--- config.mk ---
export PLATFORM = ihp-sg13g2
export DESIGN_NAME = dispense_sequencer_flat
export DESIGN_NICKNAME = d
export VERILOG_FILES = /design/src/rtl/dispense_req_if.sv /design/src/rtl/dispense_sequencer.sv /design/src/flat_wrapper.sv
export SDC_FILE = /design/constraint.sdc
export NUM_CORES = 1
export LEC_CHECK = 0
export CAP_MARGIN = 0
export CORE_MARGIN = 20
export CORE_UTILIZATION = 59
export CTS_BUF_LIST = sg13g2_buf_8
export DETAILED_ROUTE_END_ITERATION = 12
export DONT_BUFFER_PORTS = 1
export PLACE_DENSITY = 0.85
export SLEW_MARGIN = 20
export SYNTH_ARGS = -nofsm -noshare
export SYNTH_HDL_FRONTEND = slang
export SYNTH_SLANG_ARGS = --single-unit
export TNS_END_PERCENT = 5
--- constraint.sdc ---
create_clock -name clk -period 3.3 [get_ports clk]
set_input_delay 0.66 -clock clk [delete_from_list [all_inputs] [get_ports clk]]
set_output_delay 0.66 -clock clk [all_outputs]
set_load 0.05 [all_outputs]
--- src/rtl/dispense_req_if.sv ---
// Request handshake between the vending FSM (master) and the dispense sequencer (slave).
// A transfer happens on a rising edge where req_valid && req_ready; the master holds req_* stable until then.
interface dispense_req_if #(
  parameter int COIN_W = 16
) ();
  logic              req_valid;
  logic              req_ready;
  logic [1:0]        req_bev;
  logic [COIN_W-1:0] req_change;

  modport master (output req_valid, output req_bev, output req_change, input req_ready);
  modport slave  (input req_valid, input req_bev, input req_change, output req_ready);
endinterface

--- src/rtl/dispense_sequencer.sv ---
// Delivery-stage sequencer: beverage delay, beverage pulse, change delay, one coin per cycle, done.
// Optional macro DISPENSE_ABORT_EN adds abort_in, which cancels the beverage during BEV_WAIT.
module dispense_sequencer #(
  parameter int BEV_DELAY = 10,
  parameter int CHG_DELAY = 20,
  parameter int COIN_W    = 16,
  parameter int COIN_VAL  = 10
) (
  input  logic              clk,
  input  logic              rst,
  dispense_req_if.slave     req,
`ifdef DISPENSE_ABORT_EN
  input  logic              abort_in,
`endif
  output logic [1:0]        bev_out,
  output logic              coin_pulse,
  output logic [COIN_W-1:0] change_out,
  output logic              done,
  output logic              err,
  output logic              busy,
  output logic              coin_block,
  output logic [2:0]        dbg_state
);

  typedef enum logic [2:0] {
    S_IDLE     = 3'd0,
    S_BEV_WAIT = 3'd1,
    S_BEV_OUT  = 3'd2,
    S_CHG_WAIT = 3'd3,
    S_CHG_PAY  = 3'd4,
    S_DONE     = 3'd5
  } state_e;

  localparam int MAX_D = (BEV_DELAY > CHG_DELAY) ? BEV_DELAY : CHG_DELAY;
  localparam int CNT_W = (MAX_D < 1) ? 1 : $clog2(MAX_D + 1);
  localparam logic [COIN_W-1:0] COIN = COIN_W'(COIN_VAL);

  // Outputs lag the state by one cycle, so the acceptance cycle counts toward the beverage delay.
  localparam logic [CNT_W-1:0] BEV_CNT_INIT = CNT_W'((BEV_DELAY > 1) ? BEV_DELAY - 2 : 0);
  localparam logic [CNT_W-1:0] CHG_CNT_INIT = CNT_W'((CHG_DELAY > 0) ? CHG_DELAY - 1 : 0);
  localparam state_e BEV_ENTRY = (BEV_DELAY > 1) ? S_BEV_WAIT : S_BEV_OUT;
  localparam state_e CHG_ENTRY = (CHG_DELAY > 0) ? S_CHG_WAIT : S_CHG_PAY;

  state_e            state_q, state_d;
  logic [CNT_W-1:0]  cnt_q, cnt_d;
  logic [1:0]        bev_q, bev_d;
  logic [COIN_W-1:0] remain_q, remain_d;
  logic [COIN_W-1:0] paid_q, paid_d;
  logic              rej_q, rej_d;
  logic              req_ready_q, req_ready_d;
  logic [1:0]        bev_out_q, bev_out_d;
  logic              coin_pulse_q, coin_pulse_d;
  logic [COIN_W-1:0] change_out_q, change_out_d;
  logic              done_q, done_d;
  logic              err_q, err_d;
  logic              busy_q, busy_d;

  logic accept;
  logic bad_req;
  logic abort_w;

`ifdef DISPENSE_ABORT_EN
  assign abort_w = abort_in;
`else
  assign abort_w = 1'b0;
`endif

  assign accept  = req.req_valid && req_ready_q;
  assign bad_req = (req.req_bev == 2'b10) || ((req.req_change % COIN) != '0);

  always_comb begin
    state_d  = state_q;
    cnt_d    = cnt_q;
    bev_d    = bev_q;
    remain_d = remain_q;
    paid_d   = paid_q;
    rej_d    = 1'b0;

    case (state_q)
      S_IDLE: begin
        if (accept) begin
          if (bad_req) begin
            rej_d = 1'b1;
          end else begin
            bev_d    = req.req_bev;
            remain_d = req.req_change;
            paid_d   = '0;
            if (req.req_bev != 2'b00) begin
              state_d = BEV_ENTRY;
              cnt_d   = BEV_CNT_INIT;
            end else if (req.req_change != '0) begin
              state_d = CHG_ENTRY;
              cnt_d   = CHG_CNT_INIT;
            end else begin
              state_d = S_DONE;
            end
          end
        end
      end
      S_BEV_WAIT: begin
        if (abort_w) begin
          state_d = (remain_q != '0) ? CHG_ENTRY : S_DONE;
          cnt_d   = CHG_CNT_INIT;
        end else if (cnt_q == '0) begin
          state_d = S_BEV_OUT;
        end else begin
          cnt_d = cnt_q - CNT_W'(1);
        end
      end
      S_BEV_OUT: begin
        state_d = (remain_q != '0) ? CHG_ENTRY : S_DONE;
        cnt_d   = CHG_CNT_INIT;
      end
      S_CHG_WAIT: begin
        if (cnt_q == '0) state_d = S_CHG_PAY;
        else             cnt_d   = cnt_q - CNT_W'(1);
      end
      S_CHG_PAY: begin
        remain_d = remain_q - COIN;
        paid_d   = paid_q + COIN;
        if (remain_q <= COIN) state_d = S_DONE;
      end
      S_DONE: begin
        state_d  = S_IDLE;
        cnt_d    = '0;
        bev_d    = 2'b00;
        remain_d = '0;
        paid_d   = '0;
      end
      default: state_d = S_IDLE;
    endcase

    // A good accept drops ready at once; a rejected request leaves the sequencer ready.
    req_ready_d  = (state_q == S_IDLE) && !(accept && !bad_req);
    bev_out_d    = (state_q == S_BEV_OUT) ? bev_q : 2'b00;
    coin_pulse_d = (state_q == S_CHG_PAY);
    done_d       = (state_q == S_DONE);
    change_out_d = (state_q == S_DONE) ? paid_q : '0;
    err_d        = rej_q;
    busy_d       = (state_q != S_IDLE);
  end

  always_ff @(posedge clk or negedge rst) begin
    if (!rst) begin
      state_q      <= S_IDLE;
      cnt_q        <= '0;
      bev_q        <= 2'b00;
      remain_q     <= '0;
      paid_q       <= '0;
      rej_q        <= 1'b0;
      req_ready_q  <= 1'b1;
      bev_out_q    <= 2'b00;
      coin_pulse_q <= 1'b0;
      change_out_q <= '0;
      done_q       <= 1'b0;
      err_q        <= 1'b0;
      busy_q       <= 1'b0;
    end else begin
      state_q      <= state_d;
      cnt_q        <= cnt_d;
      bev_q        <= bev_d;
      remain_q     <= remain_d;
      paid_q       <= paid_d;
      rej_q        <= rej_d;
      req_ready_q  <= req_ready_d;
      bev_out_q    <= bev_out_d;
      coin_pulse_q <= coin_pulse_d;
      change_out_q <= change_out_d;
      done_q       <= done_d;
      err_q        <= err_d;
      busy_q       <= busy_d;
    end
  end

  assign req.req_ready = req_ready_q;
  assign bev_out       = bev_out_q;
  assign coin_pulse    = coin_pulse_q;
  assign change_out    = change_out_q;
  assign done          = done_q;
  assign err           = err_q;
  assign busy          = busy_q;
  assign coin_block    = busy_q;
  assign dbg_state     = state_q;

endmodule

--- src/flat_wrapper.sv ---
// flat-port wrapper written by rule: the top's interface ports become plain ports
module dispense_sequencer_flat 
#(
  parameter int BEV_DELAY = 10,
  parameter int CHG_DELAY = 20,
  parameter int COIN_W    = 16,
  parameter int COIN_VAL  = 10
)
  (clk, rst, bev_out, coin_pulse, change_out, done, err, busy, coin_block, dbg_state, req_req_valid, req_req_bev, req_req_change, req_req_ready);
  dispense_req_if #(.COIN_W(COIN_W)) req_i ();
  input  logic clk;
  input  logic rst;
  output logic [1:0] bev_out;
  output logic coin_pulse;
  output logic [COIN_W-1:0] change_out;
  output logic done;
  output logic err;
  output logic busy;
  output logic coin_block;
  output logic [2:0] dbg_state;
  input wire logic [$bits(req_i.req_valid)-1:0] req_req_valid;
  input wire logic [$bits(req_i.req_bev)-1:0] req_req_bev;
  input wire logic [$bits(req_i.req_change)-1:0] req_req_change;
  output wire logic [$bits(req_i.req_ready)-1:0] req_req_ready;
  assign req_i.req_valid = req_req_valid;
  assign req_i.req_bev = req_req_bev;
  assign req_i.req_change = req_req_change;
  assign req_req_ready = req_i.req_ready;
  dispense_sequencer #(.BEV_DELAY(BEV_DELAY), .CHG_DELAY(CHG_DELAY), .COIN_W(COIN_W), .COIN_VAL(COIN_VAL)) u_core (.clk(clk), .rst(rst), .req(req_i), .bev_out(bev_out), .coin_pulse(coin_pulse), .change_out(change_out), .done(done), .err(err), .busy(busy), .coin_block(coin_block), .dbg_state(dbg_state));
endmodule
# Word level (Yosys, flattened, before mapping)
# Index checks and enable logic that the tools add are counted.
[op_classes] addsub=3 reduce_logical=21 order_cmp=1 n_eq_ne=13 div=1 n_mux=29
[ops] op="16-bit one-hot mux with 3 select lines" n=2
[ops] op="16-bit 2-to-1 mux" n=5
[ops] op="16-bit nonzero test" n=3
[ops] op="5-bit 2-to-1 mux" n=5
[ops] op="3-bit 2-to-1 mux" n=8
[ops] op="5-bit one-hot mux with 4 select lines" n=1
[ops] op="16-bit by 4-bit adder with 16-bit output, second input constant" n=1
[ops] op="16-bit by 4-bit <= comparator with 1-bit output, second input constant" n=1
[ops] op="16-bit by 4-bit remainder unit with 16-bit output, second input constant" n=1
[ops] op="16-bit by 4-bit subtractor with 16-bit output, second input constant" n=1
[ops] op="3-bit one-hot mux with 5 select lines" n=1
[ops] op="5-bit AND reduction" n=2
[ops] op="3-bit by 2-bit equality test with 1-bit output, second input constant" n=2
[ops] op="3-bit equality test, second input constant" n=2
[ops] op="2-bit 2-to-1 mux" n=3
[ops] op="2-bit by 1-bit inequality test with 1-bit output, second input constant" n=3
[ops] op="2-bit inequality test, second input constant" n=3
[ops] op="3-bit AND reduction" n=2
[ops] op="3-bit nonzero test" n=2
[ops] op="5-bit logical NOT" n=1
[ops] op="5-bit by 1-bit subtractor with 5-bit output, second input constant" n=1
[ops] op="2-bit one-hot mux with 2 select lines" n=1
[ops] op="2-bit nonzero test" n=2
[ops] op="4-bit nonzero test" n=1
[ops] op="9 further kinds" n=14
[word_totals] in_bits=21 out_inout_bits=27 reg_bits=66 wordCells=81

# Depth between registers and ports, before layout
# Gate-level depths: netlist of run 1.
[depth] ltp_word=7 ltp_mapped=26 depth_no_buf=16

# Worst setup path after synthesis of run 1
# No wires, ideal clock.
[synth_timing] path_kind="input to register" start="input req_req_change[14]" end="register u_core.remain_q[11]" setup_time_ns=0.119 arrival_ns=3.335 slack_ns=-0.153 required_time_ns=3.181 cell_stages=23 n_path_buf=7 cell_sequence="buf_8 -> or3_1 -> a21oi_2 -> or3_2 -> buf_8 -> a21o_1 -> and2_1 -> nor4_2 -> and2_1 -> buf_2 -> xnor2_1 -> a221oi_1 -> a21o_1 -> buf_8 -> and4_1 -> a221oi_1 -> a221oi_1 -> buf_1 -> and3_1 -> buf_8 -> buf_8 -> mux2_1 -> a21o_1"
[synth_between] elab_chain_cells=5
[synth_lines] element="start: declaration" line_no="flat_wrapper.sv:23" rtl="input wire logic [$bits(req_i.req_change)-1:0] req_req_change;"
[synth_lines] element="16-bit by 4-bit remainder unit with 16-bit output" line_no="dispense_sequencer.sv:69" rtl="assign bad_req = (req.req_bev == 2'b10) || ((req.req_change % COIN) != '0);"
[synth_lines] element="16-bit nonzero test" line_no="dispense_sequencer.sv:69"
[synth_lines] element="1-bit logical OR" line_no="dispense_sequencer.sv:69"
[synth_lines] element="2-bit inequality test (no line)"
[synth_lines] element="3-bit AND reduction (no line)"
[synth_lines] element="end signal: assignment" line_no="dispense_sequencer.sv:162" rtl="remain_q <= remain_d;"
[synth_lines] element="end: declaration" line_no="dispense_sequencer.sv:47" rtl="logic [COIN_W-1:0] remain_q, remain_d;"
# Every way passes these cells.
# A chain may end at the register's enable or synchronous reset.

# Worst setup path after layout of run 1
[layout_timing] start="input req_req_change[10]" end="register u_core.remain_q[7]"
# Same word-level chain as after synthesis.

==> reports/metrics.csv, run 1 <==
stage,metric,value,unit
logic_synthesis,area share of the largest cell type after synthesis,34.61,%
power_and_ir_drop,Sw Ratio,30.60,%
die,number of tap instances,0,
logic_synthesis,flip-flop and latch count after synthesis,64,
logic_synthesis,syn nets,673,
layout,FILL cells,740,
logic_synthesis,"Cell Area, Synth",0.009059,mm²
global_route,GR Util Metal4,0,%
global_route,"Most Used Layer, Global Route",Metal2,
logic_synthesis,top cells by area in the synthesized netlist,"sg13g2_dfrbpq_1 (35%), sg13g2_o21ai_1 (5.8%), sg13g2_nor2_1 (4.6%)",
die,overall die area,0.02687,mm²
layout,proportion of layout cells with a drive suffix above 1,9.418,%
die,initial core utilization,60.71,%
worst_setup_path,critical-path maximum fanout,13,
logic_synthesis,Yosys Warn Count,1,
layout,count of nets after finishing,745,
route,ratio of routed vias to standard cells,7.014,
layout,area delta synth->final,7.030,%
global_route,vias in the first global route,4647,
sta,post-route setup slack,-108.2,ps
route,total length of routed wires,18090,µm
route,initial drt markers,373,
sta,"Hold Vio Cnt, Final",0,
power_and_ir_drop,Power Dens Cells,305.7,mW/mm²
worst_setup_path,required time of the worst setup path,3400,ps
clock_network,"CTS clk-pin slew, worst paths",30,ps
sta,total of endpoints with negative setup slack in the final report,33,
route,1st-pass router iterations,4,
sta,slew of the pin with the lowest slew margin,455.1,ps
clock_network,CTS HTree Levels,4,
power_and_ir_drop,Gate power share,31.8,%
logic_synthesis,library cell occupying the most area in the post-synthesis netlist,sg13g2_dfrbpq_1,
worst_setup_path,"Worst Path Class, Setup",primary input to register,
global_route,first-pass GRT wire length,29130,µm
placed_design,weighted congestion at the end of routability-driven global placement,0.4983,
clock_network,Clock Latency Late Sink,220,ps
route,DR vias,5064,
logic_synthesis,sequential-to-total area share from yosys stat,34.61,%
worst_setup_path,R2R setup slack,1310,ps
logic_synthesis,most frequently used flop master after synthesis,sg13g2_dfrbpq_1,
clock_network,TritonCTS clock tree,built,
die,Top-Level Pins,48,
die,die boundary height,163.9,µm
die,Chip Width,163.9,µm
clock_network,CTS root buf,sg13g2_buf_8,
power_and_ir_drop,IR Drop Worst-Case VDD,5723,µV
status,violated checks,"fanout limit, setup timing",
die,Core ar.,0.01492,mm²
logic_synthesis,synthesized instance count,652,
hold_path,Hold Crit Class,register to register,
sta,number of max-fanout violations in the final report,1,
power_and_ir_drop,cell-internal power,2.057,mW
global_route,maximum number of pins on one net before global-route repair,65,
route,average wire per cell in the routed design,25.06,µm
global_route,GR Metal2 Demand/Resource,25.89,%
route,residual antenna-violating net count after detailed routing,0,
power_and_ir_drop,static power due to leakage,383.9,nW
sta,max-slew violations,0,
clock_network,clk sink count,64,
global_route,Metal3 Track Usage GR,12.79,%
sta,relative slew slack,81.85,%
logic_synthesis,synth unique cells,39,
sta,post-route minimum period,3408,ps
flow_run,MaxCap Viol Count,0,
worst_setup_path,CP startpoint kind,primary input,
sta,Highest Clock Rate,293.4,MHz
worst_setup_path,element type at the critical path end,register,
route,DRC violation count after routing,0,
placed_design,estimated wirelength of the detail-placed design,13750,µm
logic_synthesis,average cell area after synthesis,13.89,µm²
placed_design,post-place setup slack,-307.6,ps
power_and_ir_drop,part of the total power dissipated in sequential elements,48.9,%
sta,RSZ-0062 raised after global routing,yes,
clock_network,number of buffers created by CTS,17,
layout,Diodes inserted,0,
global_route,global-route usage over all layers,9.273,%
sta,clk_skew,4.057,ps
global_route,overall overflow remaining after global route,0,
power_and_ir_drop,Sw Pwr,0.9069,mW
worst_setup_path,signal arrival time at the worst endpoint,3500,ps
clock_network,Bufs on Longest Clock Path,2,
power_and_ir_drop,relative contribution of the clock network to total power,19.3,%
status,status,"complete, but fails checks",
global_route,number of antenna violations at the first check in global routing,0,
sta,setup total negative slack,-1759,ps
placed_design,count of input and output buffers,0,
sta,final worst-path cycle share,103.3,%
die,Cell Rows,32,
-- worst max-delay path, stage by stage --
cell and delay (ps):
sg13g2_nor2b_2 140, sg13g2_buf_2 120, sg13g2_nor3_2 30, sg13g2_or3_2 200
sg13g2_a21o_1 150, sg13g2_and2_1 90, sg13g2_nor4_2 200, sg13g2_and2_2 200
sg13g2_buf_1 100, sg13g2_o21ai_1 60, sg13g2_a221oi_1 170, sg13g2_buf_1 130
sg13g2_a21oi_2 60, sg13g2_o21ai_1 130, sg13g2_a21oi_1 110, sg13g2_a221oi_1 240
sg13g2_buf_1 120, sg13g2_nand3_1 100, sg13g2_buf_4 130, sg13g2_buf_8 80
sg13g2_a221oi_1 160, sg13g2_o21ai_1 100
-- area by class of cell --
class	count	area, µm²	area share (%)
repair buffers	109	887.2	9.150
multi-input cells	500	5093	52.53
tie cells	1	7.258	0.07485
flip-flops and latches	64	3135	32.34
inverters	31	172.4	1.778
clock buffers	17	401.0	4.135
-- metrics by stage --
| step | util (%) | hold slack [ps] | instances | power, mW | cell area [µm²] |
|---|---|---|---|---|---|
| floorplan | - | 183.6 | 652 | 2.157 | 9096 |
| global placement | 61.41 | 185.0 | 694 | 2.304 | 9163 |
| detailed placement | 61.41 | 186.5 | 694 | 2.354 | 9163 |
| CTS | 64.62 | 193.7 | 719 | 2.941 | 9642 |
| global route | 64.98 | 205.5 | 722 | 3.111 | 9696 |
| finish | 64.98 | 193.2 | 722 | 2.964 | 9696 |
-- cells in the final DEF (no fill, tap or decap), types with 26 or more instances in the layout --
master,n
sg13g2_buf_1,87
sg13g2_dfrbpq_1,64
sg13g2_o21ai_1,58
sg13g2_nor2_1,57
sg13g2_nand2_1,53
sg13g2_a21oi_1,35
sg13g2_and2_1,32
sg13g2_inv_1,29
sg13g2_a21o_1,29
sg13g2_nand3_1,28
sg13g2_a221oi_1,27
sg13g2_nand2b_1,26
-- sequential cells by signal, indices dropped and copies added, names as in the netlist --
name	flops
u_core.remain_q	16
u_core.change_out	15
u_core.paid_q	15
u_core.cnt_q	5
u_core.dbg_state	3
u_core.bev_out	2
u_core.bev_q	2
u_core.busy	1
u_core.coin_pulse	1
u_core.done	1
u_core.err	1
u_core.err_d	1
u_core.req.req_ready	1
-- worst paths after layout --
check	cells past startpoint	start	end
max in group asynchronous	0	rst	u_core.remain_q[9]
worst min register to register	0	u_core.err_d	u_core.err
worst max register to register	11	u_core.paid_q[1]	u_core.paid_q[15]
worst max-delay path	22	req_req_change[10]	u_core.remain_q[7]
min in group asynchronous	0	rst	u_core.err
worst min-delay path	0	u_core.err_d	u_core.err
-- power by group through the flow --
stage,logic [mW],clock network (mW),registers [mW]
6_report,0.942,0.573,1.45
5_1_grt,1.03,0.616,1.46
4_1_cts,0.910,0.583,1.45
3_5_place_dp,0.900,0,1.45
3_3_place_gp,0.858,0,1.45
2_1_floorplan,0.726,0,1.43
-- cell usage after synthesis, drive strengths merged, types with 17 or more instances --
| library cell | count |
|---|---|
| a21o | 30 |
| a21oi | 42 |
| a221oi | 27 |
| a22oi | 17 |
| and2 | 33 |
| buf | 56 |
| dfrbpq | 64 |
| inv | 31 |
| nand2 | 53 |
| nand2b | 27 |
| nand3 | 28 |
| nor2 | 60 |
| nor3 | 24 |
| o21ai | 58 |
-- layer usage --
layer,routed length (µm),part of all wire [%]
Metal2,9832,54
Metal3,7064,39
Metal4,1198,6.6
Metal5,0,0
-- cells by family after synthesis --
group | after synthesis | synth area share [%]
simple gates | 306 | 31.19
other cells | 1 | 0.08012
xor+xnor | 8 | 1.282
buf+inv | 87 | 9.614
mux | 12 | 2.404
compound gates | 174 | 20.82
flops | 64 | 34.61
-- what timing repair did --
action	4_1_cts	5_1_grt
pin swaps	9	20
setup buffers	8	4
hold buffers	0	0
gates resized for setup	7	8
endpoints found under the setup margin	31	43
Note: power is estimated with default switching activity, not from simulation.
==> run 2: changes to the inputs <==
Settings changed: PLACE_DENSITY 0.85 to 0.79, TNS_END_PERCENT 5 to unset.
==> reports/metrics.csv, run 2 (synthesis results as in run 1) <==
stage,metric,value,unit
status,status,"complete, but fails checks",
status,violated checks,"fanout limit, setup timing",
sta,slew of the pin with the lowest slew margin,422.4,ps
route,1st-pass router iterations,5,
global_route,maximum number of pins on one net before global-route repair,65,
sta,post-route minimum period,3388,ps
sta,"Hold Vio Cnt, Final",0,
layout,"number of standard cells in the layout, taps in and fillers out",716,
layout,fin util,65.22,%
die,overall die area,0.02687,mm²
sta,relative slew slack,83.15,%
route,initial drt markers,447,
worst_setup_path,required time of the worst setup path,3410,ps
placed_design,Post-Place Cells,686,
sta,Highest Clock Rate,295.1,MHz
worst_setup_path,R2R setup slack,1270,ps
sta,RSZ-0062 raised after global routing,yes,
route,ratio of routed vias to standard cells,7.004,
power_and_ir_drop,Gate power share,31.6,%
hold_path,Hold Path Cell Cnt,0,
clock_network,clk sink count,64,
route,average wire per cell in the routed design,24.37,µm
placed_design,weighted congestion at the end of routability-driven global placement,0.4757,
power_and_ir_drop,relative contribution of the clock network to total power,19.3,%
clock_network,TritonCTS clock tree,built,
hold_path,critical hold path startpoint,u_core.err_d,
worst_setup_path,capture point of the worst reg-to-reg path,u_core.paid_q[15],
route,total length of routed wires,17450,µm
clock_network,Bufs on Longest Clock Path,2,
die,initial core utilization,60.71,%
die,number of tap instances,0,
power_and_ir_drop,static power due to leakage,380.3,nW
route,DRC violation count after routing,0,
layout,area delta synth->final,7.430,%
layout,Diodes inserted,0,
global_route,overall overflow remaining after global route,0,
route,Routed Metal4 length,931,µm
die,Chip Width,163.9,µm
sta,total of endpoints with negative setup slack in the final report,18,
worst_setup_path,element type at the critical path end,register,
worst_setup_path,"Worst Path Class, Setup",primary input to register,
clock_network,"CTS clk-pin slew, worst paths",30,ps
die,Cell Rows,32,
hold_path,Hold Crit Class,register to register,
clock_network,number of buffers created by CTS,17,
layout,"most common cell after layout, fill and taps aside",sg13g2_buf_1,
die,die boundary height,163.9,µm
global_route,first-pass GRT wire length,27970,µm
hold_path,end point of the most critical hold path,u_core.err,
sta,clk_skew,5.013,ps
layout,count of nets after finishing,739,
power_and_ir_drop,power after layout,2.976,mW
power_and_ir_drop,Power Dens Cells,305.8,mW/mm²
route,DR vias,5015,
flow_run,MaxCap Viol Count,0,
layout,most frequent cells in the layout,"sg13g2_buf_1 (82), sg13g2_dfrbpq_1 (64), sg13g2_o21ai_1 (58), sg13g2_nor2_1 (55), sg13g2_nand2_1 (53)",
worst_setup_path,signal arrival time at the worst endpoint,3490,ps
global_route,global-route usage over all layers,8.762,%
worst_setup_path,critical-path maximum fanout,13,
clock_network,Clock Latency Late Sink,220,ps
power_and_ir_drop,Sw Pwr,0.9049,mW
die,Core ar.,0.01492,mm²
power_and_ir_drop,IR Drop Worst-Case VDD,9487,µV
sta,post-route setup slack,-88.13,ps
global_route,vias in the first global route,4680,
worst_setup_path,CP startpoint kind,primary input,
worst_setup_path,Worst R2R Path Depth,11,
layout,register name with the most flops,u_core.remain_q,
placed_design,post-place setup slack,-290.7,ps
route,total Metal3 wirelength after detailed routing,7032,µm
sta,number of max-fanout violations in the final report,1,
power_and_ir_drop,part of the total power dissipated in sequential elements,49.2,%
clock_network,CTS HTree Levels,4,
route,Top Layer Used,Metal5,
power_and_ir_drop,cell-internal power,2.071,mW
global_route,number of antenna violations at the first check in global routing,0,
die,Top-Level Pins,48,
layout,FILL cells,745,
power_and_ir_drop,Sw Ratio,30.41,%
sta,max-slew violations,0,
sta,final worst-path cycle share,102.7,%
clock_network,CTS root buf,sg13g2_buf_8,
worst_setup_path,worst r2r src,u_core.paid_q[1],
layout,flip-flop count of the largest register after layout,16,
placed_design,count of input and output buffers,0,
route,residual antenna-violating net count after detailed routing,0,
placed_design,estimated wirelength of the detail-placed design,12860,µm
layout,proportion of layout cells with a drive suffix above 1,9.916,%
route,WL Metal2,9449,µm
## run 2: worst max path at each step
stage | startpoint | endpoint | slack, ps | cells past startpoint
6_report | req_req_change[10] | u_core.remain_q[8] | -90 | 21
3_5_place_dp | req_req_change[11] | u_core.cnt_q[0] | -290 | 18
4_1_cts | req_req_change[10] | u_core.remain_q[7] | 2 | 20
2_1_floorplan | req_req_change[10] | u_core.remain_q[11] | -90 | 21
3_3_place_gp | req_req_change[10] | u_core.remain_q[11] | -190 | 20
5_1_grt | req_req_change[10] | u_core.remain_q[14] | -310 | 20
## run 2: repair_timing
item | CTS | global route
pin swaps | 2 | 12
hold buffers | 0 | 0
gates cloned | 0 | 0
setup endpoints to repair | 14 | 42
gates resized for setup | 2 | 17
setup buffers | 4 | 9
## run 2: through the flow
stage	cell area (µm²)	TNS, ps	hold WS (ps)
after floorplan	9101	-1091	183.6
after global placement	9132	-4957	186.1
after detailed placement	9132	-9074	184.2
after CTS	9567	0	190.9
after global routing	9732	-8438	195.8
final	9732	-861.5	191.4
## run 2: cell type report
cell class | instances | area, µm² | share of cell area [%]
tie cells | 1 | 7.258 | 0.07457
multi-input cells | 500 | 5111 | 52.52
inverters | 31 | 172.4 | 1.771
flip-flops and latches | 64 | 3135 | 32.21
clock buffers | 17 | 401.0 | 4.120
repair buffers | 103 | 905.4 | 9.303
## run 2: power groups by stage
stage          registers, mW  logic (mW)  clock network [mW]
5_1_grt                 1.48        1.03               0.615
3_3_place_gp            1.46       0.856                   0
4_1_cts                 1.46       0.894               0.581
2_1_floorplan           1.43       0.726                   0
6_report                1.46       0.939               0.573
3_5_place_dp            1.47       0.878                   0
## run 2: layer usage
metal   vias to the layer above  GRT usage [%]
Metal1                     2476              -
Metal2                     2303          23.46
Metal3                      227          12.76
Metal4                        9         0.1200
Metal5                        -              0
## run 2: worst max-delay path: stages
cell and delay (ps):
sg13g2_nor2b_2 150, sg13g2_buf_2 120, sg13g2_nor3_2 30, sg13g2_or3_2 190, sg13g2_a21o_1 160, sg13g2_and2_1 100, sg13g2_nor4_2 190, sg13g2_a221oi_1 200
sg13g2_and4_1 150, sg13g2_nor4_2 160, sg13g2_nand4_1 180, sg13g2_buf_2 150, sg13g2_nor2_2 90, sg13g2_a221oi_1 100, sg13g2_a221oi_1 190, sg13g2_buf_1 120
sg13g2_nand3_1 140, sg13g2_buf_4 150, sg13g2_buf_4 80, sg13g2_nor3_1 80, sg13g2_or3_1 110
==> run 3: changes to the inputs <==
Settings changed: BUFFER_PORTS_ARGS set to -buffer_cell sg13g2_buf_1, CORE_UTILIZATION 59 to 56, DONT_BUFFER_PORTS 1 to unset, PLACE_DENSITY 0.79 to 0.8.
==> reports/metrics.csv, run 3 (synthesis results as in run 1) <==
stage,metric,value,unit
power_and_ir_drop,static power due to leakage,337.4,nW
clock_network,"CTS clk-pin slew, worst paths",30,ps
sta,RSZ-0062 raised after global routing,yes,
sta,clk_skew,7.904,ps
status,status,"complete, but fails checks",
worst_setup_path,signal arrival time at the worst endpoint,3690,ps
layout,"most common cell after layout, fill and taps aside",sg13g2_buf_1,
clock_network,Bufs on Longest Clock Path,2,
layout,register name with the most flops,u_core.remain_q,
global_route,vias in the first global route,5224,
die,initial core utilization,59.10,%
die,Top-Level Pins,48,
layout,Sequential Area,0.003135,mm²
worst_setup_path,element type at the critical path end,register,
sta,total of endpoints with negative setup slack in the final report,42,
worst_setup_path,"Worst Path Class, Setup",primary input to register,
clock_network,hold bufs inserted after CTS,0,
power_and_ir_drop,power after layout,3.150,mW
power_and_ir_drop,IR Drop Worst-Case VDD,8394,µV
die,die boundary height,167.2,µm
die,overall die area,0.02795,mm²
route,ratio of routed vias to standard cells,6.880,
placed_design,weighted congestion at the end of routability-driven global placement,0.5126,
worst_setup_path,CP startpoint kind,primary input,
layout,most frequent cells in the layout,"sg13g2_buf_1 (183), sg13g2_dfrbpq_1 (64), sg13g2_o21ai_1 (58), sg13g2_nor2_1 (54), sg13g2_nand2_1 (53)",
layout,flip-flop count of the largest register after layout,16,
global_route,maximum number of pins on one net before global-route repair,17,
global_route,number of antenna violations at the first check in global routing,0,
sta,"Hold Vio Cnt, Final",0,
status,violated checks,"fanout limit, setup timing",
die,number of tap instances,0,
route,residual antenna-violating net count after detailed routing,0,
clock_network,TritonCTS clock tree,built,
sta,relative slew slack,73.94,%
power_and_ir_drop,Power Dens Cells,279.3,mW/mm²
sta,post-route minimum period,3594,ps
layout,area used by multi-input combinational logic,0.005218,mm²
global_route,first-pass GRT wire length,33060,µm
sta,final worst-path cycle share,108.9,%
placed_design,estimated wirelength of the detail-placed design,14990,µm
layout,area delta synth->final,24.49,%
clock_network,Clock Latency Late Sink,230,ps
global_route,overall overflow remaining after global route,0,
layout,Layout Cell Area excl Fill,0.01128,mm²
sta,slew of the pin with the lowest slew margin,653.4,ps
route,DRC violation count after routing,0,
route,total length of routed wires,21550,µm
worst_setup_path,required time of the worst setup path,3390,ps
hold_path,Hold Crit Class,register to register,
clock_network,number of buffers created by CTS,17,
route,initial drt markers,554,
sta,number of max-fanout violations in the final report,1,
sta,post-route setup slack,-294.1,ps
route,average wire per cell in the routed design,25.38,µm
global_route,global-route usage over all layers,9.757,%
worst_setup_path,critical-path maximum fanout,7,
layout,proportion of layout cells with a drive suffix above 1,13.90,%
placed_design,"Cell Area, Placed",0.009865,mm²
placed_design,count of input and output buffers,46,
placed_design,post-place setup slack,-434.5,ps
route,DR vias,5841,
die,Core ar.,0.01533,mm²
layout,Diodes inserted,0,
route,1st-pass router iterations,5,
clock_network,clk sink count,64,
die,Chip Width,167.2,µm
sta,max-slew violations,0,
clock_network,CTS HTree Levels,4,
sta,Highest Clock Rate,278.2,MHz
layout,FILL cells,676,
flow_run,MaxCap Viol Count,0,
clock_network,CTS root buf,sg13g2_buf_8,
die,Cell Rows,32,
layout,count of nets after finishing,872,
[run 3: changes by cell type in the layout (fill, tap and decap cells not counted), sizes merged]
| cell | delta |
|---|---|
| buf | +133 |
[run 3: per-stage QoR]
stage | util, % | instances | hold WS, ps | TNS, ps
after floorplan | - | 652 | 183.6 | -1091
after global placement | 64.36 | 779 | 192.5 | -11910
after detailed placement | 64.36 | 779 | 189.3 | -15720
after CTS | 71.41 | 833 | 199.0 | -1058
after global routing | 73.58 | 849 | 206.9 | -14520
final | 73.58 | 849 | 198.6 | -9396
[run 3: path summary, 6_finish.rpt]
kind	from	end	slack, ps	cells after the start
max in group asynchronous	rst	u_core.paid_q[12]	2050	3
max reg2reg	u_core.paid_q[1]	u_core.paid_q[15]	1200	11
max	req_req_change[15]	u_core.remain_q[10]	-290	27
min in group asynchronous	rst	u_core.paid_q[7]	720	1
min reg2reg	u_core.err_d	u_core.err	200	0
min	u_core.err_d	u_core.err	200	0
[run 3: layout make-up]
type | instances | share of cell area, %
Clock buffer | 17 | 3.555
Tie cell | 1 | 0.06435
Sequential cell | 64 | 27.80
Inverter | 31 | 1.528
Multi-Input combinational cell | 500 | 46.27
Timing Repair Buffer | 236 | 20.79
[run 3: where the power goes]
group,switching (mW),internal (mW),total [mW]
clock network,0.211,0.373,0.585
registers,0.111,1.31,1.42
logic,0.689,0.457,1.15
[run 3: routing by layer]
layer | track usage (%) | vias to the layer above | routed length [µm]
Metal3 | 13.45 | 412 | 8495
Metal1 | - | 2757 | -
Metal4 | 0.3356 | 0 | 1941
Metal2 | 26.90 | 2672 | 11110
Metal5 | 0 | - | 0
[run 3: what timing repair did]
action,CTS,global route
setup buffers,40,19
gates resized for setup,47,32
hold endpoints to repair,0,0
pin swaps,51,30
setup endpoints to repair,41,43
cloned,0,0
[run 3: worst max-delay path, cell delays in order]
cell,delay (ps)
sg13g2_buf_16,60
sg13g2_buf_16,70
sg13g2_buf_8,70
sg13g2_o21ai_1,130
sg13g2_a21o_1,150
sg13g2_nand3_1,110
sg13g2_or3_1,210
sg13g2_nand4_1,100
sg13g2_nand4_1,160
sg13g2_a21oi_1,120
sg13g2_buf_2,140
sg13g2_buf_1,90
sg13g2_nor2_2,30
sg13g2_a221oi_1,150
sg13g2_buf_2,130
sg13g2_nand4_1,120
sg13g2_buf_4,130
sg13g2_nor2_2,70
sg13g2_buf_1,80
sg13g2_nor2b_1,40
sg13g2_a221oi_1,150
sg13g2_buf_2,120
sg13g2_nand3_1,100
sg13g2_buf_4,140
sg13g2_buf_1,90
sg13g2_a221oi_1,180
sg13g2_o21ai_1,100
